Note: the PDK is modified. The flow below ran on ASAP7 with modified .lib files, in which the cells' delays, pin capacitances and power were randomly rescaled. The results are therefore not those of the original ASAP7. The other PDK files (.lef, .gds, wire RC) are unchanged.

===== src/rtl/simon_pkg.sv =====
// simon_pkg: shared state encoding and field widths for the Sly Man Says sequencer.
package simon_pkg;
    localparam int COLOR_W = 2;
    localparam int LEVEL_W = 7;
    typedef enum logic [2:0] {
        IDLE, EXTEND, SHOW_ON, SHOW_GAP, WAIT_INPUT, PASS, FAIL, WON
    } seq_state_t;
endpackage


===== src/rtl/simon_sequencer_phase_timer.sv =====
// phase_timer: loadable down-counter; done is high while the count sits at 1.
module phase_timer #(
    parameter int W = 8
) (
    input  logic         clk,
    input  logic         reset,
    input  logic         load,
    input  logic [W-1:0] load_val,
    output logic         done
);
    logic [W-1:0] cnt;
    always_ff @(posedge clk)
        if (reset) cnt <= '0;
        else if (load) cnt <= load_val;
        else if (cnt != '0) cnt <= cnt - W'(1);
    assign done = cnt == W'(1);
endmodule


===== src/rtl/simon_sequencer.sv =====
// simon_sequencer: grows, plays back and checks the Simon color pattern.
// Define SEQ_NO_REPEAT_EN to force adjacent pattern colors to differ.
module simon_sequencer
    import simon_pkg::*;
#(
    parameter int MAX_LEN     = 32,
    parameter int SHOW_CYCLES = 25_000_000,
    parameter int GAP_CYCLES  = 5_000_000
) (
    input  logic               clk,
    input  logic               reset,
    input  logic [31:0]        random_num,
    input  logic               start,
    input  logic               btn_valid,
    input  logic [COLOR_W-1:0] btn_color,
    output logic               led_valid,
    output logic [COLOR_W-1:0] led_color,
    output logic               await_input,
    output logic               round_pass,
    output logic               game_over,
    output logic               game_won,
    output logic [LEVEL_W-1:0] level
);
    localparam int AW = $clog2(MAX_LEN);
    localparam int TW = $clog2((SHOW_CYCLES > GAP_CYCLES ? SHOW_CYCLES : GAP_CYCLES) + 1);
    seq_state_t state, state_n;
    logic [LEVEL_W-1:0] len, len_n, idx, idx_n;
    logic [COLOR_W-1:0] pattern [MAX_LEN];
    logic [COLOR_W-1:0] wr_color, shown;
    logic load, done, last;
    logic unused_rnd;
    assign unused_rnd = ^random_num[31:COLOR_W];
`ifdef SEQ_NO_REPEAT_EN
    logic [LEVEL_W-1:0] prev;
    assign prev = len - LEVEL_W'(1);
    assign wr_color = (len != '0 && random_num[COLOR_W-1:0] == pattern[prev[AW-1:0]])
                    ? random_num[COLOR_W-1:0] + COLOR_W'(1) : random_num[COLOR_W-1:0];
`else
    assign wr_color = random_num[COLOR_W-1:0];
`endif
    assign last = idx == len - LEVEL_W'(1);
    always_comb begin
        state_n = state;
        len_n = len;
        idx_n = idx;
        case (state)
            IDLE: if (start) begin
                state_n = EXTEND;
                len_n = '0;
            end
            EXTEND: begin
                state_n = SHOW_ON;
                len_n = len + LEVEL_W'(1);
                idx_n = '0;
            end
            SHOW_ON: if (done) state_n = SHOW_GAP;
            SHOW_GAP: if (done) begin
                state_n = last ? WAIT_INPUT : SHOW_ON;
                idx_n = last ? '0 : idx + LEVEL_W'(1);
            end
            WAIT_INPUT: if (btn_valid) begin
                if (btn_color != pattern[idx[AW-1:0]]) state_n = FAIL;
                else if (!last) idx_n = idx + LEVEL_W'(1);
                else state_n = (len == LEVEL_W'(MAX_LEN)) ? WON : PASS;
            end
            PASS: state_n = EXTEND;
            default: state_n = IDLE;
        endcase
    end
    // The timer reloads on every entry into a lit or dark phase.
    assign load = (state_n == SHOW_ON || state_n == SHOW_GAP) && state_n != state;
    // Entering the first show of round one reads the entry being written this edge.
    assign shown = (state == EXTEND && len == '0) ? wr_color : pattern[idx_n[AW-1:0]];
    phase_timer #(.W(TW)) u_timer (
        .clk      (clk),
        .reset    (reset),
        .load     (load),
        .load_val (state_n == SHOW_ON ? TW'(SHOW_CYCLES) : TW'(GAP_CYCLES)),
        .done     (done)
    );
    always_ff @(posedge clk)
        if (state == EXTEND) pattern[len[AW-1:0]] <= wr_color;
    always_ff @(posedge clk)
        if (reset) begin
            state       <= IDLE;
            len         <= '0;
            idx         <= '0;
            led_valid   <= 1'b0;
            led_color   <= '0;
            await_input <= 1'b0;
            round_pass  <= 1'b0;
            game_over   <= 1'b0;
            game_won    <= 1'b0;
        end else begin
            state       <= state_n;
            len         <= len_n;
            idx         <= idx_n;
            led_valid   <= state_n == SHOW_ON;
            led_color   <= state_n == SHOW_ON ? shown : '0;
            await_input <= state_n == WAIT_INPUT;
            round_pass  <= state_n == PASS;
            game_over   <= state_n == FAIL;
            game_won    <= state_n == WON;
        end
    assign level = len;
endmodule


===== config.mk =====
export PLATFORM = asap7
export DESIGN_NAME = simon_sequencer
export DESIGN_NICKNAME = d
export VERILOG_FILES = /design/src/rtl/simon_pkg.sv /design/src/rtl/simon_sequencer_phase_timer.sv /design/src/rtl/simon_sequencer.sv
export SDC_FILE = /design/constraint.sdc
export NUM_CORES = 1
export LEC_CHECK = 0
export BUFFER_PORTS_ARGS = -buffer_cell BUFx2_ASAP7_75t_R
export CELL_PAD_IN_SITES_DETAIL_PLACEMENT = 1
export CELL_PAD_IN_SITES_GLOBAL_PLACEMENT = 2
export CORE_MARGIN = 0.75
export CORE_UTILIZATION = 40
export CORNER = TC
export DETAILED_ROUTE_END_ITERATION = 6
export PLACE_DENSITY = 0.93
export SLEW_MARGIN = 20
export SYNTH_ARGS = -nofsm -noshare
export SYNTH_HDL_FRONTEND = slang
export SYNTH_HIERARCHICAL = 1
export SYNTH_MINIMUM_KEEP_SIZE = 0
export SYNTH_SLANG_ARGS = --single-unit
export TC_NLDM_LIB_FILES = /design/modified/asap7sc7p5t_AO_RVT_TT_nldm_211120.lib /design/modified/asap7sc7p5t_INVBUF_RVT_TT_nldm_220122.lib /design/modified/asap7sc7p5t_OA_RVT_TT_nldm_211120.lib /design/modified/asap7sc7p5t_SIMPLE_RVT_TT_nldm_211120.lib /design/modified/asap7sc7p5t_SEQ_RVT_TT_nldm_220123.lib

===== constraint.sdc =====
# times in ps, capacitances in fF
create_clock -name clk -period 1220 [get_ports clk]
set_input_delay 61 -clock clk [delete_from_list [all_inputs] [get_ports clk]]
set_output_delay 61 -clock clk [all_outputs]
set_load 3 [all_outputs]

===== asap7_excerpts/config.mk =====
# Excerpt of asap7/config.mk
# A value set with ?= is a default, which the design's own settings replace.
export DONT_USE_CELLS          = *x1p*_ASAP7* *xp*_ASAP7*
export DONT_USE_CELLS          += SDF* ICG*
export IO_PLACER_H             ?= M4
export IO_PLACER_V             ?= M5
export PLACE_DENSITY ?= 0.60
export MIN_ROUTING_LAYER       ?= M2
export MIN_CLK_ROUTING_LAYER   ?= M4
export MAX_ROUTING_LAYER       ?= M7

===== asap7_excerpts/tech.lef =====
# Excerpt of asap7/lef/asap7_tech_1x_201209.lef
LAYER M2
  TYPE ROUTING ;
  DIRECTION HORIZONTAL ;
  WIDTH 0.018 ;
  PITCH 0.045 0.036 ;
END M2
LAYER M3
  TYPE ROUTING ;
  DIRECTION VERTICAL ;
  PITCH 0.036 ;
  WIDTH 0.018 ;
END M3
LAYER M4
  TYPE ROUTING ;
  DIRECTION HORIZONTAL ;
  PITCH 0.048 ;
  WIDTH 0.024 ;
END M4
LAYER M5
  TYPE ROUTING ;
  DIRECTION VERTICAL ;
  PITCH 0.048 ;
  WIDTH 0.024 ;
END M5
LAYER M6
  TYPE ROUTING ;
  DIRECTION HORIZONTAL ;
  PITCH 0.064 ;
  WIDTH 0.032 ;
END M6
LAYER M7
  TYPE ROUTING ;
  DIRECTION VERTICAL ;
  PITCH 0.064 ;
  WIDTH 0.032 ;
  TYPE ROUTING ;
  DIRECTION VERTICAL ;
END M7
# Excerpt of asap7/lef/asap7sc7p5t_28_R_1x_220121a.lef
SITE asap7sc7p5t
  CLASS CORE ;
  SIZE 0.054 BY 0.270 ;
END asap7sc7p5t

===== asap7_excerpts/setRC.tcl =====
# Excerpt of asap7/setRC.tcl
# Resistance in kohm and capacitance in fF, per um of wire. Final timing uses extracted values instead.
set_layer_rc -layer M2 -resistance 4.62311E-02 -capacitance 1.84542E-01
set_layer_rc -layer M3 -resistance 3.63251E-02 -capacitance 1.53955E-01
set_layer_rc -layer M4 -resistance 2.03083E-02 -capacitance 1.89434E-01
set_layer_rc -layer M5 -resistance 1.93005E-02 -capacitance 1.71593E-01
set_layer_rc -layer M6 -resistance 1.18619E-02 -capacitance 1.76146E-01
set_layer_rc -layer M7 -resistance 1.25311E-02 -capacitance 1.47030E-01
set_wire_rc -signal -resistance 3.23151E-02 -capacitance 1.73323E-01
set_wire_rc -clock -resistance 5.13971E-02 -capacitance 1.44549E-01

===== asap7_excerpts/modified/cells.lib =====
/* Modified .lib (not the original ASAP7 values) */
/* An excerpt, not the whole library; the values are the modified ones that the flow read. Cells:
   for some kinds of gate, the type with the most instances after synthesis (run 1). Some cells of
   the worst setup path after layout (run 1) are included. Some of that path's arcs have their delay
   table, with only the index points near the path's slews and loads. Of an arc's conditions, only
   those that set its delay on the path are kept. The other tables are samples, cut to their first
   index points. All files have the units and conditions of the first. Other cells, attributes and
   tables are omitted. */
/* /design/modified/asap7sc7p5t_AO_RVT_TT_nldm_211120.lib (modified) */
library (asap7sc7p5t_AO_RVT_TT_nldm_211120) {
  delay_model : table_lookup;
  capacitive_load_unit (1,ff);
  leakage_power_unit : "1pW";
  time_unit : "1ps";
  voltage_unit : "1V";
  nom_voltage : 0.7;
  lu_table_template (delay_template_7x7_x1) {
    variable_1 : input_net_transition;
    variable_2 : total_output_net_capacitance;
  }
  power_lut_template (power_template_7x7_x1) {
    variable_1 : input_transition_time;
    variable_2 : total_output_net_capacitance;
  }
  cell (AO21x1_ASAP7_75t_R) {
    area : 0.08748;
    leakage_power () {
      value : 58.2398;
    }
    pin (Y) {
      direction : output;
      function : "(A1 * A2) + (B)";
      internal_power () {
        related_pin : "B";
        when : "(!A1 * !A2)";
        rise_power (power_template_7x7_x1) {
          index_1 ("5, 10");
          index_2 ("0.72, 1.44, 2.88");
          values ( \
            "0.101072, 0.105126, 0.108445", \
            "0.096912, 0.100737, 0.104178" \
          );
        }
      }
    }
    pin (A1) {
      direction : input;
      capacitance : 0.561585;
    }
    pin (A2) {
      direction : input;
      capacitance : 0.57572;
    }
    pin (B) {
      direction : input;
      capacitance : 0.576444;
    }
  }
  cell (AO221x1_ASAP7_75t_R) {
    area : 0.1458;
    pin (Y) {
      direction : output;
      function : "(A1 * A2) + (B1 * B2) + (C)";
      timing () {
        related_pin : "A2";
        timing_sense : positive_unate;
        timing_type : combinational;
        when : "(A1 * B1 * !B2 * !C)";
        cell_fall (delay_template_7x7_x1) {
          index_1 ("10, 20, 40");
          index_2 ("0.72, 1.44");
          values ( \
            "58.6989, 65.563", \
            "62.9536, 69.8269", \
            "70.3726, 77.2698" \
          );
        }
      }
    }
    pin (A1) {
      direction : input;
      capacitance : 0.476629;
    }
    pin (A2) {
      direction : input;
      capacitance : 0.441982;
    }
    pin (B1) {
      direction : input;
      capacitance : 0.523014;
    }
    pin (B2) {
      direction : input;
      capacitance : 0.489804;
    }
    pin (C) {
      direction : input;
      capacitance : 0.486475;
    }
  }
}
/* /design/modified/asap7sc7p5t_INVBUF_RVT_TT_nldm_220122.lib (modified) */
library (asap7sc7p5t_INVBUF_RVT_TT_nldm_211120) {
  lu_table_template (delay_template_7x7_x1) {
    variable_1 : input_net_transition;
    variable_2 : total_output_net_capacitance;
  }
  cell (BUFx2_ASAP7_75t_R) {
    area : 0.0729;
    leakage_power () {
      value : 55.9347;
    }
    pin (Y) {
      direction : output;
      function : "A";
    }
    pin (A) {
      direction : input;
      capacitance : 0.528936;
    }
  }
  cell (BUFx6f_ASAP7_75t_R) {
    area : 0.1458;
    pin (Y) {
      direction : output;
      function : "A";
      timing () {
        related_pin : "A";
        timing_sense : positive_unate;
        timing_type : combinational;
        cell_fall (delay_template_7x7_x1) {
          index_1 ("160, 320");
          index_2 ("2.88, 5.76, 11.52");
          values ( \
            "91.765, 97.3262, 106.03", \
            "122.06, 128.467, 138.315" \
          );
        }
      }
    }
    pin (A) {
      direction : input;
      capacitance : 1.19084;
    }
  }
  cell (INVx1_ASAP7_75t_R) {
    area : 0.04374;
    leakage_power () {
      value : 35.8112;
    }
    pin (Y) {
      direction : output;
      function : "!A";
    }
    pin (A) {
      direction : input;
      capacitance : 0.613729;
    }
  }
  cell (INVx3_ASAP7_75t_R) {
    area : 0.0729;
    pin (Y) {
      direction : output;
      function : "!A";
      timing () {
        related_pin : "A";
        timing_sense : negative_unate;
        timing_type : combinational;
        cell_fall (delay_template_7x7_x1) {
          index_1 ("160, 320");
          index_2 ("11.52, 23.04");
          values ( \
            "87.1027, 126.152", \
            "115.927, 169.987" \
          );
        }
      }
    }
    pin (A) {
      direction : input;
      capacitance : 1.74919;
    }
  }
}
/* /design/modified/asap7sc7p5t_OA_RVT_TT_nldm_211120.lib (modified) */
library (asap7sc7p5t_OA_RVT_TT_nldm_211120) {
  lu_table_template (delay_template_7x7_x1) {
    variable_1 : input_net_transition;
    variable_2 : total_output_net_capacitance;
  }
  cell (OA211x2_ASAP7_75t_R) {
    area : 0.11664;
    leakage_power () {
      value : 117.25;
    }
    pin (Y) {
      direction : output;
      function : "(A1 * B * C) + (A2 * B * C)";
    }
    pin (A1) {
      direction : input;
      capacitance : 0.409997;
    }
    pin (A2) {
      direction : input;
      capacitance : 0.434203;
    }
    pin (B) {
      direction : input;
      capacitance : 0.330802;
    }
    pin (C) {
      direction : input;
      capacitance : 0.339741;
    }
  }
  cell (OA31x2_ASAP7_75t_R) {
    area : 0.2187;
    pin (Y) {
      direction : output;
      function : "(A1 * B1) + (A2 * B1) + (A3 * B1)";
      timing () {
        related_pin : "A1";
        timing_sense : positive_unate;
        timing_type : combinational;
        cell_rise (delay_template_7x7_x1) {
          index_1 ("20, 40, 80");
          index_2 ("2.88, 5.76, 11.52");
          values ( \
            "57.2315, 67.9075, 87.0352", \
            "67.5267, 78.1021, 97.1539", \
            "83.6095, 94.4412, 113.749" \
          );
        }
      }
    }
    pin (A1) {
      direction : input;
      capacitance : 0.740675;
    }
    pin (A2) {
      direction : input;
      capacitance : 0.744506;
    }
    pin (A3) {
      direction : input;
      capacitance : 0.893458;
    }
    pin (B1) {
      direction : input;
      capacitance : 0.421512;
    }
  }
}
/* /design/modified/asap7sc7p5t_SIMPLE_RVT_TT_nldm_211120.lib (modified) */
library (asap7sc7p5t_SIMPLE_RVT_TT_nldm_211120) {
  lu_table_template (delay_template_7x7_x1) {
    variable_1 : input_net_transition;
    variable_2 : total_output_net_capacitance;
  }
  power_lut_template (power_template_7x7_x1) {
    variable_1 : input_transition_time;
    variable_2 : total_output_net_capacitance;
  }
  cell (AND2x2_ASAP7_75t_R) {
    area : 0.08748;
    leakage_power () {
      value : 82.3823;
    }
    pin (Y) {
      direction : output;
      function : "(A * B)";
      timing () {
        related_pin : "A";
        timing_sense : positive_unate;
        timing_type : combinational;
        cell_fall (delay_template_7x7_x1) {
          index_1 ("160, 320");
          index_2 ("1.44, 2.88, 5.76");
          values ( \
            "94.6814, 101.112, 111.138", \
            "127.35, 134.708, 145.806" \
          );
        }
      }
      internal_power () {
        related_pin : "B";
        rise_power (power_template_7x7_x1) {
          index_1 ("5, 10");
          index_2 ("1.44, 2.88, 5.76");
          values ( \
            "0.203113, 0.212308, 0.221724", \
            "0.199189, 0.208284, 0.217915" \
          );
        }
      }
    }
    pin (A) {
      direction : input;
      capacitance : 0.425327;
    }
    pin (B) {
      direction : input;
      capacitance : 0.463163;
    }
  }
  cell (NAND2x1_ASAP7_75t_R) {
    area : 0.08748;
    leakage_power () {
      value : 42.8807;
    }
    pin (Y) {
      direction : output;
      function : "(!A) + (!B)";
    }
    pin (A) {
      direction : input;
      capacitance : 0.752539;
    }
    pin (B) {
      direction : input;
      capacitance : 0.752652;
    }
  }
  cell (NAND3x1_ASAP7_75t_R) {
    area : 0.16038;
    pin (Y) {
      direction : output;
      function : "(!A) + (!B) + (!C)";
      timing () {
        related_pin : "C";
        timing_sense : negative_unate;
        timing_type : combinational;
        cell_rise (delay_template_7x7_x1) {
          index_1 ("10, 20, 40");
          index_2 ("0.72, 1.44");
          values ( \
            "22.0601, 26.3323", \
            "27.1599, 31.2421", \
            "36.7404, 41.5493" \
          );
        }
      }
    }
    pin (A) {
      direction : input;
      capacitance : 0.983121;
    }
    pin (B) {
      direction : input;
      capacitance : 0.957851;
    }
    pin (C) {
      direction : input;
      capacitance : 0.91808;
    }
  }
  cell (NOR2x1_ASAP7_75t_R) {
    area : 0.08748;
    leakage_power () {
      value : 39.3901;
    }
    pin (Y) {
      direction : output;
      function : "(!A * !B)";
      timing () {
        related_pin : "A";
        timing_sense : negative_unate;
        timing_type : combinational;
        cell_rise (delay_template_7x7_x1) {
          index_1 ("5, 10");
          index_2 ("0.72, 1.44, 2.88");
          values ( \
            "11.6802, 15.211, 22.1669", \
            "13.5724, 17.1312, 24.1233" \
          );
        }
      }
    }
    pin (A) {
      direction : input;
      capacitance : 0.75102;
    }
    pin (B) {
      direction : input;
      capacitance : 0.762885;
    }
  }
  cell (OR3x1_ASAP7_75t_R) {
    area : 0.08748;
    leakage_power () {
      value : 42.4782;
    }
    pin (Y) {
      direction : output;
      function : "(A) + (B) + (C)";
      timing () {
        related_pin : "B";
        timing_sense : positive_unate;
        timing_type : combinational;
        cell_fall (delay_template_7x7_x1) {
          index_1 ("20, 40, 80");
          index_2 ("0.72, 1.44, 2.88, 5.76, 11.52");
          values ( \
            "34.9917, 39.0451, 45.751, 57.3838, 79.0044", \
            "40.0544, 44.1572, 50.9181, 62.5888, 84.1982", \
            "47.6759, 51.9881, 58.9867, 71.0028, 92.8827" \
          );
        }
      }
    }
    pin (A) {
      direction : input;
      capacitance : 0.65066;
    }
    pin (B) {
      direction : input;
      capacitance : 0.608368;
    }
    pin (C) {
      direction : input;
      capacitance : 0.608683;
    }
  }
  cell (TIEHIx1_ASAP7_75t_R) {
    area : 0.04374;
    leakage_power () {
      value : 0.359502;
    }
    pin (H) {
      direction : output;
      function : "1";
    }
  }
  cell (XNOR2x2_ASAP7_75t_R) {
    area : 0.16038;
    leakage_power () {
      value : 96.9802;
    }
    pin (Y) {
      direction : output;
      function : "(A * B) + (!A * !B)";
      timing () {
        related_pin : "A";
        timing_sense : positive_unate;
        timing_type : combinational;
        when : "B";
        cell_rise (delay_template_7x7_x1) {
          index_1 ("5, 10");
          index_2 ("1.44, 2.88, 5.76");
          values ( \
            "31.2817, 36.561, 45.6271", \
            "32.9311, 38.2096, 47.2776" \
          );
        }
      }
    }
    pin (A) {
      direction : input;
      capacitance : 1.06019;
    }
    pin (B) {
      direction : input;
      capacitance : 1.02498;
    }
  }
}
/* /design/modified/asap7sc7p5t_SEQ_RVT_TT_nldm_220123.lib (modified) */
library (asap7sc7p5t_SEQ_RVT_TT_nldm_220123) {
  lu_table_template (delay_template_7x7) {
    variable_1 : input_net_transition;
    variable_2 : total_output_net_capacitance;
  }
  power_lut_template (passive_power_template_7x1) {
    variable_1 : input_transition_time;
  }
  cell (DFFHQNx1_ASAP7_75t_R) {
    area : 0.2916;
    leakage_power () {
      value : 112.571;
    }
    pin (QN) {
      direction : output;
      function : "IQN";
      timing () {
        related_pin : "CLK";
        timing_sense : non_unate;
        timing_type : rising_edge;
        cell_rise (delay_template_7x7) {
          index_1 ("10, 20, 40, 80");
          index_2 ("5.76, 11.52, 23.04");
          values ( \
            "124.058, 163.292, 239.067", \
            "129.469, 168.702, 244.485", \
            "138.441, 177.696, 253.452", \
            "150.786, 190.033, 265.794" \
          );
        }
      }
    }
    pin (CLK) {
      direction : input;
      capacitance : 0.427262;
      internal_power () {
        when : "(!D * !QN)";
        fall_power (passive_power_template_7x1) {
          index_1 ("5, 10");
          values ( \
            "0.579575, 0.576109" \
          );
        }
      }
    }
    pin (D) {
      direction : input;
      capacitance : 0.50294;
    }
    ff (IQN,IQNN) {
      clocked_on : "CLK";
      next_state : "!D";
    }
  }
}

Results with the modified .lib:
# Cells and area after synthesis (run 1), for the excerpt's cell types
synth_cell_usage:
  columns: ["lib_cell", "count", "total_area_um2"]
  rows:
  - ["DFFHQNx1", 113, 32.951]
  - ["AO21x1", 100, 8.748]
  - ["AND2x2", 94, 8.223]
  - ["NOR2x1", 85, 7.436]
  - ["INVx1", 55, 2.406]
  - ["OR3x1", 46, 4.024]
  - ["OA211x2", 45, 5.249]
  - ["BUFx2", 44, 3.208]
  - ["NAND2x1", 37, 3.237]
  - ["XNOR2x2", 19, 3.047]
  - ["AO221x1", 12, 1.750]
  - ["NAND3x1", 7, 1.123]
  - ["BUFx6f", 5, 0.729]
  - ["OA31x2", 2, 0.437]
  - ["TIEHIx1", 1, 0.044]
  - ["other types (27)", 240, 27.119]
  - ["total", 905, 109.729]

# Worst setup path after layout (run 1), arc by arc
# Loads are pin plus wire capacitance. Wire resistance can move a delay away from a plain table lookup.
layout_path_start:
  path_type: "flip-flop to flip-flop"
  launch_clock_arrival_ps: 178.5
layout_arcs:
  columns: ["lib_cell", "pins", "edges", "wire_delay_in_ps", "input_transition_ps", "load_cap_fF", "cell_delay_ps"]
  rows:
  - ["DFFHQNx1", "CLK to QN", "rise to rise", 0.0, 29.6, 12.06, 176.1]
  - ["INVx3", "A to Y", "rise to fall", 1.3, 195.6, 19.77, 119.9]
  - ["AND2x2", "A to Y", "fall to fall", 9.2, 167.4, 1.00, 94.2]
  - ["AO22x1", "B2 to Y", "fall to fall", 0.1, 23.6, 0.67, 56.0]
  - ["OR3x1", "B to Y", "fall to fall", 0.0, 20.7, 3.27, 47.4]
  - ["NAND3x1", "B to Y", "fall to rise", 0.2, 35.7, 0.82, 31.5]
  - ["AND4x2", "D to Y", "rise to rise", 0.1, 30.2, 3.67, 78.5]
  - ["OA31x2", "A1 to Y", "rise to rise", 0.6, 46.3, 3.86, 73.3]
  - ["OAI21x1", "B to Y", "rise to fall", 0.9, 39.1, 14.77, 92.0]
  - ["BUFx6f", "A to Y", "fall to fall", 1.1, 165.3, 8.50, 102.2]
  - ["AO221x1", "A2 to Y", "fall to fall", 0.4, 39.4, 0.46, 67.7]
  - ["OA211x2", "B to Y", "fall to fall", 0.0, 24.3, 0.71, 62.8]
  - ["OR3x1", "B to Y", "fall to fall", 0.1, 26.3, 1.28, 39.7]
  - ["NAND3x1", "C to Y", "fall to rise", 0.2, 19.4, 1.17, 29.4]
  - ["OA211x2", "C to Y", "rise to rise", 0.2, 35.5, 0.56, 47.6]
layout_capture:
  arrival_time_ps: 1311.1
  t_required_ps: 1374.4
  path_slack_ps: 63.4

Results with the modified .lib:
==> flow_results.xml, run 1 <==
<?xml version="1.0" encoding="UTF-8"?>
<metrics>
  <group name="outcome">
    <metric name="run_status" unit="">complete, no violations</metric>
  </group>
  <group name="routing">
    <metric name="antenna_left" unit="">0</metric>
    <metric name="route.detailed.wl_per_inst" unit="um">2.537</metric>
    <metric name="route.final.wire_length" unit="mm">2.694</metric>
    <metric name="dr.pass1.iters" unit="">4</metric>
    <metric name="drc" unit="">0</metric>
    <metric name="detailedRoute.firstIterationViolations" unit="">178</metric>
    <metric name="viasPerCell" unit="">8.064</metric>
    <metric name="routed-via-count" unit="">8564</metric>
  </group>
  <group name="finish">
    <metric name="multiInputGateArea" unit="um2">69.59</metric>
    <metric name="layout.core_utilization" unit="%">43.74</metric>
    <metric name="num_antenna_cells" unit="">0</metric>
    <metric name="final.fill_count" unit="">1769</metric>
    <metric name="finish.net_count" unit="">967</metric>
    <metric name="area.sequential" unit="um2">32.97</metric>
    <metric name="post_route_cells_drive_above_1_share" unit="%">34.04</metric>
    <metric name="area_delta_synth_final" unit="%">8.477</metric>
    <metric name="postLayoutCellArea" unit="um2">119.0</metric>
  </group>
  <group name="synth">
    <metric name="synthFlopType" unit="">DFFHQNx1_ASAP7_75t_R</metric>
    <metric name="synthTopCellsByArea" unit="">DFFHQNx1_ASAP7_75t_R 30%, AO21x1_ASAP7_75t_R 8.0%, AND2x2_ASAP7_75t_R 7.5%</metric>
    <metric name="yosysWarningCount" unit="">33</metric>
    <metric name="synth-seq-area-share" unit="%">30.03</metric>
    <metric name="synth_common_cells" unit="">113 x DFFHQNx1_ASAP7_75t_R, 100 x AO21x1_ASAP7_75t_R, 94 x AND2x2_ASAP7_75t_R</metric>
    <metric name="yosys.area_share.xor_xnor" unit="%">3.654</metric>
    <metric name="ys_seq_elements" unit="">113</metric>
    <metric name="synth_compound_area_share" unit="%">27.13</metric>
    <metric name="post_synth.cell_area_avg" unit="um2">0.1212</metric>
    <metric name="yosys.area_share.adder" unit="%">0</metric>
    <metric name="yosysTopAreaCellShare" unit="%">30.03</metric>
    <metric name="dominant_combinational_cell_family_by_area_after_synthesis" unit="">simple AND/OR/NAND/NOR gates</metric>
    <metric name="synth-async-reset-ratio" unit="%">0</metric>
    <metric name="synth_cell_type_count" unit="">42</metric>
    <metric name="synthDominantAreaCellType" unit="">DFFHQNx1_ASAP7_75t_R</metric>
    <metric name="most_frequently_used_cell_type_in_the_post_synthesis_netlist" unit="">DFFHQNx1_ASAP7_75t_R</metric>
    <metric name="synthesis.area" unit="um2">109.7</metric>
    <metric name="synthesized_area_fraction_occupied_by_and_or_nand_nor_cells" unit="%">32.58</metric>
    <metric name="postSynthCellCount" unit="">905</metric>
  </group>
  <group name="placement">
    <metric name="dpl-instance-area" unit="um2">112.3</metric>
    <metric name="placement.io_buffers" unit="">21</metric>
    <metric name="dp.final_hpwl" unit="mm">1.906</metric>
    <metric name="dp_slack" unit="ps">18.96</metric>
    <metric name="placer_congestion" unit="">0.5582</metric>
  </group>
  <group name="die">
    <metric name="dieArea" unit="um2">326.2</metric>
    <metric name="pin_count" unit="">52</metric>
    <metric name="coreArea" unit="um2">272.2</metric>
    <metric name="num_rows" unit="">61</metric>
    <metric name="starting_density_of_the_core" unit="%">40.32</metric>
    <metric name="dieHeight" unit="um">18.06</metric>
    <metric name="die-width" unit="um">18.06</metric>
  </group>
  <group name="critical_path">
    <metric name="worstPathMaxFanout" unit="">25</metric>
    <metric name="crit_path_largest_cell_delay" unit="ps">176</metric>
    <metric name="worst-setup-path-type" unit="">flip-flop to flip-flop</metric>
    <metric name="critical_path_required" unit="ps">1374</metric>
    <metric name="critical_path_arrival" unit="ps">1311</metric>
    <metric name="worst_setup_path_start_kind" unit="">flip-flop</metric>
    <metric name="worstPathCellList" unit="">INVx3 &gt; AND2x2 &gt; AO22x1 &gt; OR3x1 &gt; NAND3x1 &gt; AND4x2 &gt; OA31x2 &gt; OAI21x1 &gt; BUFx6f &gt; AO221x1 &gt; OA211x2 &gt; OR3x1 &gt; NAND3x1 &gt; OA211x2</metric>
    <metric name="critical_path.endpoint_type" unit="">flip-flop</metric>
    <metric name="timing.critical_path.slowest_stage_cell" unit="">DFFHQNx1_ASAP7_75t_R</metric>
  </group>
  <group name="clock_tree">
    <metric name="worst_setup_hold_path_clk_slew" unit="ps">31</metric>
    <metric name="cts_sinks" unit="">113</metric>
    <metric name="insertion_delay" unit="ps">186</metric>
    <metric name="cts.root.buffer_cell" unit="">BUFx4_ASAP7_75t_R</metric>
    <metric name="cts_inserted_buffers" unit="">17</metric>
    <metric name="tritoncts_clock_tree" unit="">done</metric>
    <metric name="cts.path.max_buffers" unit="">2</metric>
    <metric name="htree_num_levels" unit="">4</metric>
  </group>
  <group name="global_route">
    <metric name="grt_max_degree" unit="">34</metric>
    <metric name="track_usage" unit="%">10.20</metric>
    <metric name="grt_overflow_total" unit="">0</metric>
    <metric name="grt_pass1_vias" unit="">7924</metric>
    <metric name="wire_length_of_the_first_global_routing_pass" unit="mm">4.199</metric>
  </group>
  <group name="timing">
    <metric name="period_needed" unit="ps">1157</metric>
    <metric name="fin_crit_sh" unit="%">94.81</metric>
    <metric name="maxSlewHeadroom" unit="%">30.24</metric>
    <metric name="worst_pin_slew" unit="ps">223.2</metric>
    <metric name="timing.final.ws_setup" unit="ps">63.37</metric>
    <metric name="finalHoldWorstSlack" unit="ps">5.406</metric>
    <metric name="fmax" unit="GHz">0.8646</metric>
    <metric name="finClkSkew" unit="ps">15.71</metric>
    <metric name="rsz_0062_raised_after_global_routing" unit="">no</metric>
    <metric name="totalNegativeSetupSlack" unit="ps">0</metric>
    <metric name="maxSlewViolCount" unit="">0</metric>
    <metric name="finalHoldViolations" unit="">0</metric>
    <metric name="final-setup-viol-count" unit="">0</metric>
  </group>
  <group name="power">
    <metric name="seq_power_share" unit="%">34.0</metric>
    <metric name="switchingPower" unit="uW">110.7</metric>
    <metric name="vdd_ir_drop_max" unit="V">0.001318</metric>
    <metric name="sw_frac_of_total" unit="%">25.83</metric>
    <metric name="p_int" unit="uW">317.9</metric>
    <metric name="power_per_cell_area" unit="nW/um2">3601</metric>
    <metric name="power.share.clock" unit="%">34.1</metric>
    <metric name="combinational_cell_fraction_of_total_power" unit="%">31.9</metric>
    <metric name="total_leakage_power" unit="nW">62.56</metric>
  </group>
  <group name="job">
    <metric name="cap_violations" unit="">0</metric>
  </group>
  <group name="worst_hold_path">
    <metric name="worstHoldPathType" unit="">input port to flip-flop</metric>
  </group>
</metrics>
==> repair_timing <==
item / in CTS / in global routing
endpoints found under the setup margin: 0 / 2
resized for setup: 0 / 2
hold buffers: 5 / 2
setup buffers: 0 / 0
hold endpoints to repair: 13 / 8
==> critical path, delay by kind of cell, from the launching register on <==
kind | cells | cell delay (ps)
flip-flops | 1 | 176
buffers and inverters | 2 | 222
AO/OA/AOI/OAI | 6 | 399
AND/OR/NAND/NOR | 6 | 321
==> cell type report <==
type	instances	share of cell area [%]
Clock inverter	4	0.2695
Inverter	57	2.131
Multi-Input combinational cell	678	58.46
Timing Repair Buffer	45	3.160
Clock buffer	26	4.667
Sequential cell	113	27.69
Tie cell	17	0.6247
Tap cell	122	2.989
==> power by group through the flow <==
stage               Combinational [mW]  Clock [mW]  Sequential [mW]
finish                           0.137       0.146            0.146
floorplan                        0.129           0            0.147
global placement                 0.135           0            0.151
global route                     0.142       0.151            0.147
CTS                              0.136       0.147            0.146
detailed placement               0.135           0            0.151
==> registers in the layout, summed over array words and instances (netlist names) <==
signal and flops:
await_input 1, game_over 1, game_won 1, idx 7, led_color 2, led_valid 1, level 7, pattern 64
round_pass 1, state 3, u_timer/cnt 25
==> cell usage in the layout (no fill, tap or decap), types with 26 or more instances in the layout <==
cell,synthesis,layout
AND2x2_ASAP7_75t_R,94,94
AND3x1_ASAP7_75t_R,46,46
AND4x1_ASAP7_75t_R,26,26
AO21x1_ASAP7_75t_R,100,100
BUFx2_ASAP7_75t_R,44,28
DFFHQNx1_ASAP7_75t_R,113,112
INVx1_ASAP7_75t_R,55,55
NAND2x1_ASAP7_75t_R,37,36
NOR2x1_ASAP7_75t_R,85,85
OA211x2_ASAP7_75t_R,45,45
OA21x2_ASAP7_75t_R,43,43
OR3x1_ASAP7_75t_R,46,46
==> final timing paths <==
path | start | to | slack [ps] | cells after the start
hold / removal | random_num[0] | pattern[13][0]$_DFFE_PP_ | 5 | 3
setup / recovery | idx[0]$_SDFF_PP0_ | led_color[0]$_SDFF_PP0_ | 63 | 14
hold reg to reg | pattern[28][0]$_DFFE_PP_ | pattern[28][0]$_DFFE_PP_ | 115 | 2
setup reg to reg | idx[0]$_SDFF_PP0_ | led_color[0]$_SDFF_PP0_ | 63 | 14
==> through the flow <==
step / power (mW) / std cells
final: 0.4287 / 1062
after global routing: 0.4407 / 1062
after CTS: 0.4291 / 1058
after detailed placement: 0.2862 / 1023
after global placement: 0.2854 / 1023
after floorplan: 0.2764 / 920
==> logic make-up (layout without fill, tap and decap cells) <==
logic type	Yosys count	count (layout)
AND/OR/NAND/NOR	385	385
AO/OA/AOI/OAI	268	268
flip-flops	113	113
buffers and inverters	112	132
XOR/XNOR	25	25
other	2	17
==> layer usage <==
| layer | vias up | wire length [um] | global-route usage, % |
|---|---|---|---|
| M1 | 3276 | - | - |
| M2 | 4782 | 1073 | 23.63 |
| M3 | 457 | 1358 | 21.35 |
| M4 | 49 | 214 | 2.199 |
| M5 | 0 | 47 | 2.264 |
| M6 | 0 | 0 | 0 |
| M7 | - | 0 | 0 |
Note: power is estimated with default switching activity, not from simulation.
==> run 2, diff against run 1 <==
Settings changed: CELL_PAD_IN_SITES_DETAIL_PLACEMENT 1 to unset, CELL_PAD_IN_SITES_GLOBAL_PLACEMENT 2 to unset, CORE_UTILIZATION 40 to 45, PLACE_DENSITY 0.93 to 0.75.
Clock period 1220 ps to 1130 ps, I/O delays scaled along.
Results with the modified .lib:
==> run 2 against run 1 <==
Against the previous run: first-iteration DRC count up 12%; core utilization up 6.0 points; clock power up 8%; largest power group unchanged; setup slack worse by 31 ps; highest routed layer unchanged; sequential power up 8%.
==> flow_results.xml, run 2 (synthesized netlist as in run 1, its figures left out) <==
<?xml version="1.0" encoding="UTF-8"?>
<metrics>
  <group name="finish">
    <metric name="multiInputGateArea" unit="um2">69.53</metric>
    <metric name="post_route_cells_drive_above_1_share" unit="%">34.49</metric>
    <metric name="area.sequential" unit="um2">32.97</metric>
    <metric name="flip_flop_count_of_the_largest_register_after_layout" unit="">64</metric>
    <metric name="finish.net_count" unit="">973</metric>
    <metric name="final.fill_count" unit="">1195</metric>
    <metric name="final_cell_mix" unit="">112 x DFFHQNx1_ASAP7_75t_R, 100 x AO21x1_ASAP7_75t_R, 94 x AND2x2_ASAP7_75t_R, 85 x NOR2x1_ASAP7_75t_R, 55 x INVx1_ASAP7_75t_R</metric>
    <metric name="leading_cell_type_in_the_layout_fill_and_taps_excluded" unit="">DFFHQNx1_ASAP7_75t_R</metric>
    <metric name="area_delta_synth_final" unit="%">8.916</metric>
    <metric name="num_antenna_cells" unit="">0</metric>
  </group>
  <group name="routing">
    <metric name="dr.pass1.iters" unit="">4</metric>
    <metric name="drc" unit="">0</metric>
    <metric name="viasPerCell" unit="">8.092</metric>
    <metric name="route.detailed.wl_per_inst" unit="um">2.340</metric>
    <metric name="route.final.wire_length" unit="mm">2.485</metric>
    <metric name="antenna_left" unit="">0</metric>
    <metric name="detailedRoute.firstIterationViolations" unit="">200</metric>
    <metric name="routed-via-count" unit="">8594</metric>
  </group>
  <group name="worst_hold_path">
    <metric name="worstHoldPathType" unit="">input port to flip-flop</metric>
  </group>
  <group name="critical_path">
    <metric name="worstPathMaxFanout" unit="">24</metric>
    <metric name="critical_path.endpoint_type" unit="">flip-flop</metric>
    <metric name="worstPathCellList" unit="">BUFx3 &gt; NAND2x1 &gt; OA211x2 &gt; OR3x1 &gt; AO33x2 &gt; AO221x1 &gt; XOR2x2 &gt; OA31x2 &gt; AO31x2 &gt; NAND2x1 &gt; AOI211x1 &gt; OA31x2 &gt; AO221x1 &gt; AND3x1</metric>
    <metric name="critical_path_arrival" unit="ps">1276</metric>
    <metric name="critical_path_required" unit="ps">1308</metric>
    <metric name="timing.critical_path.slowest_stage_cell" unit="">NAND2x1_ASAP7_75t_R</metric>
    <metric name="worst_setup_path_start_kind" unit="">flip-flop</metric>
    <metric name="worst-path-buf-inv" unit="">1</metric>
    <metric name="worst-setup-path-type" unit="">flip-flop to flip-flop</metric>
    <metric name="critical-path-top-delay-family" unit="">compound AO/OA/AOI/OAI gates</metric>
    <metric name="crit_path_largest_cell_delay" unit="ps">132</metric>
  </group>
  <group name="clock_tree">
    <metric name="post_cts_setup_buffer_count" unit="">0</metric>
    <metric name="insertion_delay" unit="ps">185</metric>
    <metric name="cts_inserted_buffers" unit="">17</metric>
    <metric name="cts_sinks" unit="">113</metric>
    <metric name="cts.root.buffer_cell" unit="">BUFx4_ASAP7_75t_R</metric>
    <metric name="cts.path.max_buffers" unit="">2</metric>
    <metric name="worst_setup_hold_path_clk_slew" unit="ps">34</metric>
    <metric name="tritoncts_clock_tree" unit="">done</metric>
    <metric name="htree_num_levels" unit="">4</metric>
  </group>
  <group name="die">
    <metric name="coreArea" unit="um2">240.2</metric>
    <metric name="dieArea" unit="um2">292.9</metric>
    <metric name="num_rows" unit="">57</metric>
    <metric name="dieHeight" unit="um">17.12</metric>
    <metric name="pin_count" unit="">52</metric>
    <metric name="starting_density_of_the_core" unit="%">45.69</metric>
    <metric name="die-width" unit="um">17.12</metric>
  </group>
  <group name="timing">
    <metric name="fin_crit_sh" unit="%">97.16</metric>
    <metric name="maxSlewViolCount" unit="">0</metric>
    <metric name="finalHoldViolations" unit="">0</metric>
    <metric name="rsz_0062_raised_after_global_routing" unit="">no</metric>
    <metric name="period_needed" unit="ps">1098</metric>
    <metric name="final-setup-viol-count" unit="">0</metric>
    <metric name="fmax" unit="GHz">0.9108</metric>
    <metric name="finClkSkew" unit="ps">12.34</metric>
    <metric name="maxSlewHeadroom" unit="%">31.27</metric>
    <metric name="worst_pin_slew" unit="ps">219.9</metric>
    <metric name="timing.final.ws_setup" unit="ps">32.08</metric>
    <metric name="totalNegativeSetupSlack" unit="ps">0</metric>
  </group>
  <group name="placement">
    <metric name="placer_congestion" unit="">0.5963</metric>
    <metric name="dp_slack" unit="ps">57.94</metric>
    <metric name="placement.io_buffers" unit="">21</metric>
    <metric name="dp.final_hpwl" unit="mm">1.737</metric>
  </group>
  <group name="global_route">
    <metric name="wire_length_of_the_first_global_routing_pass" unit="mm">3.822</metric>
    <metric name="grt_overflow_total" unit="">0</metric>
    <metric name="grt_max_degree" unit="">34</metric>
    <metric name="track_usage" unit="%">10.04</metric>
    <metric name="grt_pass1_vias" unit="">7438</metric>
  </group>
  <group name="power">
    <metric name="power_per_cell_area" unit="nW/um2">3866</metric>
    <metric name="total_leakage_power" unit="nW">63.09</metric>
    <metric name="power_consumption" unit="uW">462.0</metric>
    <metric name="vdd_ir_drop_max" unit="V">0.001590</metric>
  </group>
  <group name="job">
    <metric name="cap_violations" unit="">0</metric>
  </group>
  <group name="outcome">
    <metric name="run_status" unit="">complete, no violations</metric>
  </group>
</metrics>
==> run 2: cell types whose count changed in the layout (fill, tap and decap cells not counted), sizes merged <==
cell	previous run	this run
INV	61	67
CKINVDC	0	2
==> run 2: path summary, 6_finish.rpt <==
kind	cells past startpoint	slack [ps]	from	endpoint
min reg2reg	2	115	pattern[31][0]$_DFFE_PP_	pattern[31][0]$_DFFE_PP_
max reg2reg	14	32	idx[1]$_SDFF_PP0_	led_color[1]$_SDFF_PP0_
min	5	5	btn_color[0]	await_input$_SDFF_PP0_
max	14	32	idx[1]$_SDFF_PP0_	led_color[1]$_SDFF_PP0_
==> run 2: what timing repair did <==
item | in CTS | in global routing
hold buffers | 5 | 2
setup endpoints to repair | 0 | 0
resized for setup | 0 | 0
endpoints found under the hold margin | 14 | 6
==> run 2: per-layer routing <==
| metal | global-route usage [%] | share of wire, % | routed length [um] | vias up |
|---|---|---|---|---|
| M5 | 2.510 | 2.3 | 58 | 0 |
| M6 | 0 | 0 | 0 | 0 |
| M2 | 23.62 | 39 | 965 | 4684 |
| M4 | 2.474 | 9.4 | 233 | 62 |
| M1 | - | - | - | 3290 |
| M7 | 0 | 0 | 0 | - |
| M3 | 20.28 | 49 | 1226 | 558 |
==> run 2: per-stage QoR <==
stage	utilization, %	hold slack [ps]	cell area (um2)	instances
after floorplan	-	49.88	110.4	920
after global placement	46.82	114.3	112.5	1021
after detailed placement	46.82	115.1	112.5	1021
after CTS	49.58	0.5628	119.1	1058
after global routing	49.76	2.986	119.5	1062
final	49.76	5.016	119.5	1062
==> run 2: final cells by class <==
cell class                      count  share of cell area, %
Clock inverter                     12                  1.318
Tie cell                           17                 0.6222
Multi-Input combinational cell    678                  58.18
Timing Repair Buffer               51                  3.489
Sequential cell                   113                  27.58
Clock buffer                       20                  3.916
Inverter                           57                  2.111
Tap cell                          114                  2.782
==> run 2: worst register-to-register path: cells and delay by family (launching register included) <==
| kind | cells | stage delay (ps) |
|---|---|---|
| AOI/OAI and AO/OA | 8 | 603 |
| xor gates and xnor gates | 1 | 58 |
| buffers and inverters | 1 | 92 |
| DFF | 1 | 107 |
| and+or+nand+nor | 4 | 233 |
==> run 2: power breakdown <==
part	switching (mW)	total (mW)	internal, mW
registers	0.0154	0.157	0.142
logic	0.0546	0.148	0.0930
clock network	0.0588	0.157	0.0985
total	0.129	0.462	0.333
==> run 3, diff against run 2 <==
Settings changed: RECOVER_POWER set to 25.
Results with the modified .lib:
==> run 3 against run 2 <==
Against the previous run: clock skew is the same; via count about the same; power hardly changed; non-clock buffer count stayed put; die area did not move; critical path type unchanged; largest power group unchanged.
==> flow_results.xml, run 3 (synthesized netlist as in run 1, its figures left out) <==
<?xml version="1.0" encoding="UTF-8"?>
<metrics>
  <group name="routing">
    <metric name="detail_route.wirelength.m2" unit="um">964</metric>
    <metric name="route.final.wire_length" unit="mm">2.485</metric>
    <metric name="route.detailed.wl_per_inst" unit="um">2.340</metric>
    <metric name="routed-via-count" unit="">8599</metric>
    <metric name="highest_layer" unit="">M5</metric>
    <metric name="viasPerCell" unit="">8.097</metric>
    <metric name="detailroute.wirelength.m4" unit="um">235</metric>
    <metric name="m3_wirelength" unit="mm">1.227</metric>
    <metric name="antenna_left" unit="">0</metric>
    <metric name="dr.pass1.iters" unit="">4</metric>
    <metric name="detailedRoute.firstIterationViolations" unit="">200</metric>
    <metric name="drc" unit="">0</metric>
  </group>
  <group name="die">
    <metric name="starting_density_of_the_core" unit="%">45.69</metric>
    <metric name="pin_count" unit="">52</metric>
    <metric name="die-width" unit="um">17.12</metric>
    <metric name="num_rows" unit="">57</metric>
    <metric name="dieHeight" unit="um">17.12</metric>
    <metric name="coreArea" unit="um2">240.2</metric>
    <metric name="dieArea" unit="um2">292.9</metric>
  </group>
  <group name="power">
    <metric name="power_consumption" unit="uW">462.0</metric>
    <metric name="vdd_ir_drop_max" unit="V">0.001590</metric>
    <metric name="total_leakage_power" unit="nW">63.00</metric>
    <metric name="power_per_cell_area" unit="nW/um2">3867</metric>
  </group>
  <group name="clock_tree">
    <metric name="post_cts_setup_buffer_count" unit="">0</metric>
    <metric name="htree_num_levels" unit="">4</metric>
    <metric name="insertion_delay" unit="ps">185</metric>
    <metric name="cts.root.buffer_cell" unit="">BUFx4_ASAP7_75t_R</metric>
    <metric name="cts.path.max_buffers" unit="">2</metric>
    <metric name="cts_hold_buffers" unit="">5</metric>
    <metric name="cts_sinks" unit="">113</metric>
    <metric name="post_cts_resized" unit="">0</metric>
    <metric name="tritoncts_clock_tree" unit="">done</metric>
    <metric name="worst_setup_hold_path_clk_slew" unit="ps">34</metric>
    <metric name="cts_inserted_buffers" unit="">17</metric>
  </group>
  <group name="timing">
    <metric name="worst_pin_slew" unit="ps">219.9</metric>
    <metric name="fin_crit_sh" unit="%">97.16</metric>
    <metric name="totalNegativeSetupSlack" unit="ps">0</metric>
    <metric name="maxSlewViolCount" unit="">0</metric>
    <metric name="period_needed" unit="ps">1098</metric>
    <metric name="finClkSkew" unit="ps">12.34</metric>
    <metric name="maxSlewHeadroom" unit="%">31.27</metric>
    <metric name="rsz_0062_raised_after_global_routing" unit="">no</metric>
    <metric name="fmax" unit="GHz">0.9109</metric>
    <metric name="final-setup-viol-count" unit="">0</metric>
    <metric name="finalHoldViolations" unit="">0</metric>
  </group>
  <group name="global_route">
    <metric name="wire_length_of_the_first_global_routing_pass" unit="mm">3.822</metric>
    <metric name="grt_max_degree" unit="">34</metric>
    <metric name="track_usage" unit="%">10.04</metric>
    <metric name="grt_pass1_vias" unit="">7438</metric>
    <metric name="grt_overflow_total" unit="">0</metric>
  </group>
  <group name="critical_path">
    <metric name="worst-setup-path-type" unit="">flip-flop to flip-flop</metric>
    <metric name="worst_setup_path_start_kind" unit="">flip-flop</metric>
    <metric name="worstPathMaxFanout" unit="">24</metric>
    <metric name="critical_path_arrival" unit="ps">1276</metric>
    <metric name="critical_path_required" unit="ps">1308</metric>
    <metric name="critical_path.endpoint_type" unit="">flip-flop</metric>
  </group>
  <group name="finish">
    <metric name="finish.net_count" unit="">973</metric>
    <metric name="multiInputGateArea" unit="um2">69.53</metric>
    <metric name="final.fill_count" unit="">1197</metric>
    <metric name="leading_cell_type_in_the_layout_fill_and_taps_excluded" unit="">DFFHQNx1_ASAP7_75t_R</metric>
    <metric name="area.sequential" unit="um2">32.97</metric>
    <metric name="post_layout_nonfiller_instances" unit="">1062</metric>
    <metric name="num_antenna_cells" unit="">0</metric>
    <metric name="area_delta_synth_final" unit="%">8.876</metric>
    <metric name="flip_flop_count_of_the_largest_register_after_layout" unit="">64</metric>
    <metric name="post_route_cells_drive_above_1_share" unit="%">34.39</metric>
    <metric name="final_cell_mix" unit="">112 x DFFHQNx1_ASAP7_75t_R, 100 x AO21x1_ASAP7_75t_R, 94 x AND2x2_ASAP7_75t_R, 85 x NOR2x1_ASAP7_75t_R, 56 x INVx1_ASAP7_75t_R</metric>
  </group>
  <group name="placement">
    <metric name="placer_congestion" unit="">0.5963</metric>
    <metric name="placement.io_buffers" unit="">21</metric>
    <metric name="placedCellCount" unit="">1021</metric>
    <metric name="dp.final_hpwl" unit="mm">1.737</metric>
  </group>
  <group name="worst_hold_path">
    <metric name="worstHoldPathType" unit="">input port to flip-flop</metric>
  </group>
  <group name="job">
    <metric name="cap_violations" unit="">0</metric>
  </group>
  <group name="outcome">
    <metric name="run_status" unit="">complete, no violations</metric>
  </group>
</metrics>
==> run 3: worst max-delay path: stages (launching register included) <==
cell                  delay (ps)
DFFHQNx2_ASAP7_75t_R         107
BUFx3_ASAP7_75t_R             92
NAND2x1_ASAP7_75t_R           21
OA211x2_ASAP7_75t_R           71
OR3x1_ASAP7_75t_R             36
AO33x2_ASAP7_75t_R            77
AO221x1_ASAP7_75t_R           83
XOR2x2_ASAP7_75t_R            58
OA31x2_ASAP7_75t_R            53
AO31x2_ASAP7_75t_R            83
NAND2x1_ASAP7_75t_R          132
AOI211x1_ASAP7_75t_R         103
OA31x2_ASAP7_75t_R            66
AO221x1_ASAP7_75t_R           61
AND3x1_ASAP7_75t_R            34
==> run 3: path summary, 6_finish.rpt <==
kind | slack, ps | to | from | cells past startpoint
hold reg to reg | 115 | pattern[31][0]$_DFFE_PP_ | pattern[31][0]$_DFFE_PP_ | 2
hold / removal | 5 | await_input$_SDFF_PP0_ | btn_color[0] | 5
setup / recovery | 32 | led_color[1]$_SDFF_PP0_ | idx[1]$_SDFF_PP0_ | 14
setup reg to reg | 32 | led_color[1]$_SDFF_PP0_ | idx[1]$_SDFF_PP0_ | 14
==> run 3: cell type report <==
cell class                      count  area share [%]
Clock buffer                       20           3.917
Tap cell                          114           2.783
Clock inverter                     12           1.318
Sequential cell                   113           27.59
Inverter                           57           2.099
Multi-Input combinational cell    678           58.20
Timing Repair Buffer               51           3.466
Tie cell                           17          0.6224
==> run 3: metrics by stage <==
| stage | util (%) | hold slack [ps] | setup WS [ps] | area [um2] |
|---|---|---|---|---|
| 3_3_place_gp | 46.82 | 114.3 | 54.47 | 112.5 |
| 2_1_floorplan | - | 49.88 | 145.0 | 110.4 |
| 3_5_place_dp | 46.82 | 115.1 | 57.94 | 112.5 |
| 6_report | 49.74 | 5.016 | 32.14 | 119.5 |
| 4_1_cts | 49.58 | 0.5628 | 47.52 | 119.1 |
| 5_1_grt | 49.74 | 2.986 | 2.923 | 119.5 |
==> run 3: power breakdown <==
part	switching [mW]	leakage [nW]	internal (mW)	total, mW
logic	0.0546	46.8	0.0930	0.148
registers	0.0154	12.2	0.142	0.157
clock network	0.0588	3.93	0.0985	0.157
==> run 3: metal layers <==
metal / vias up / track usage [%]
M7: - / 0
M6: 0 / 0
M5: 0 / 2.510
M4: 62 / 2.474
M3: 560 / 20.28
M2: 4687 / 23.62
M1: 3290 / -
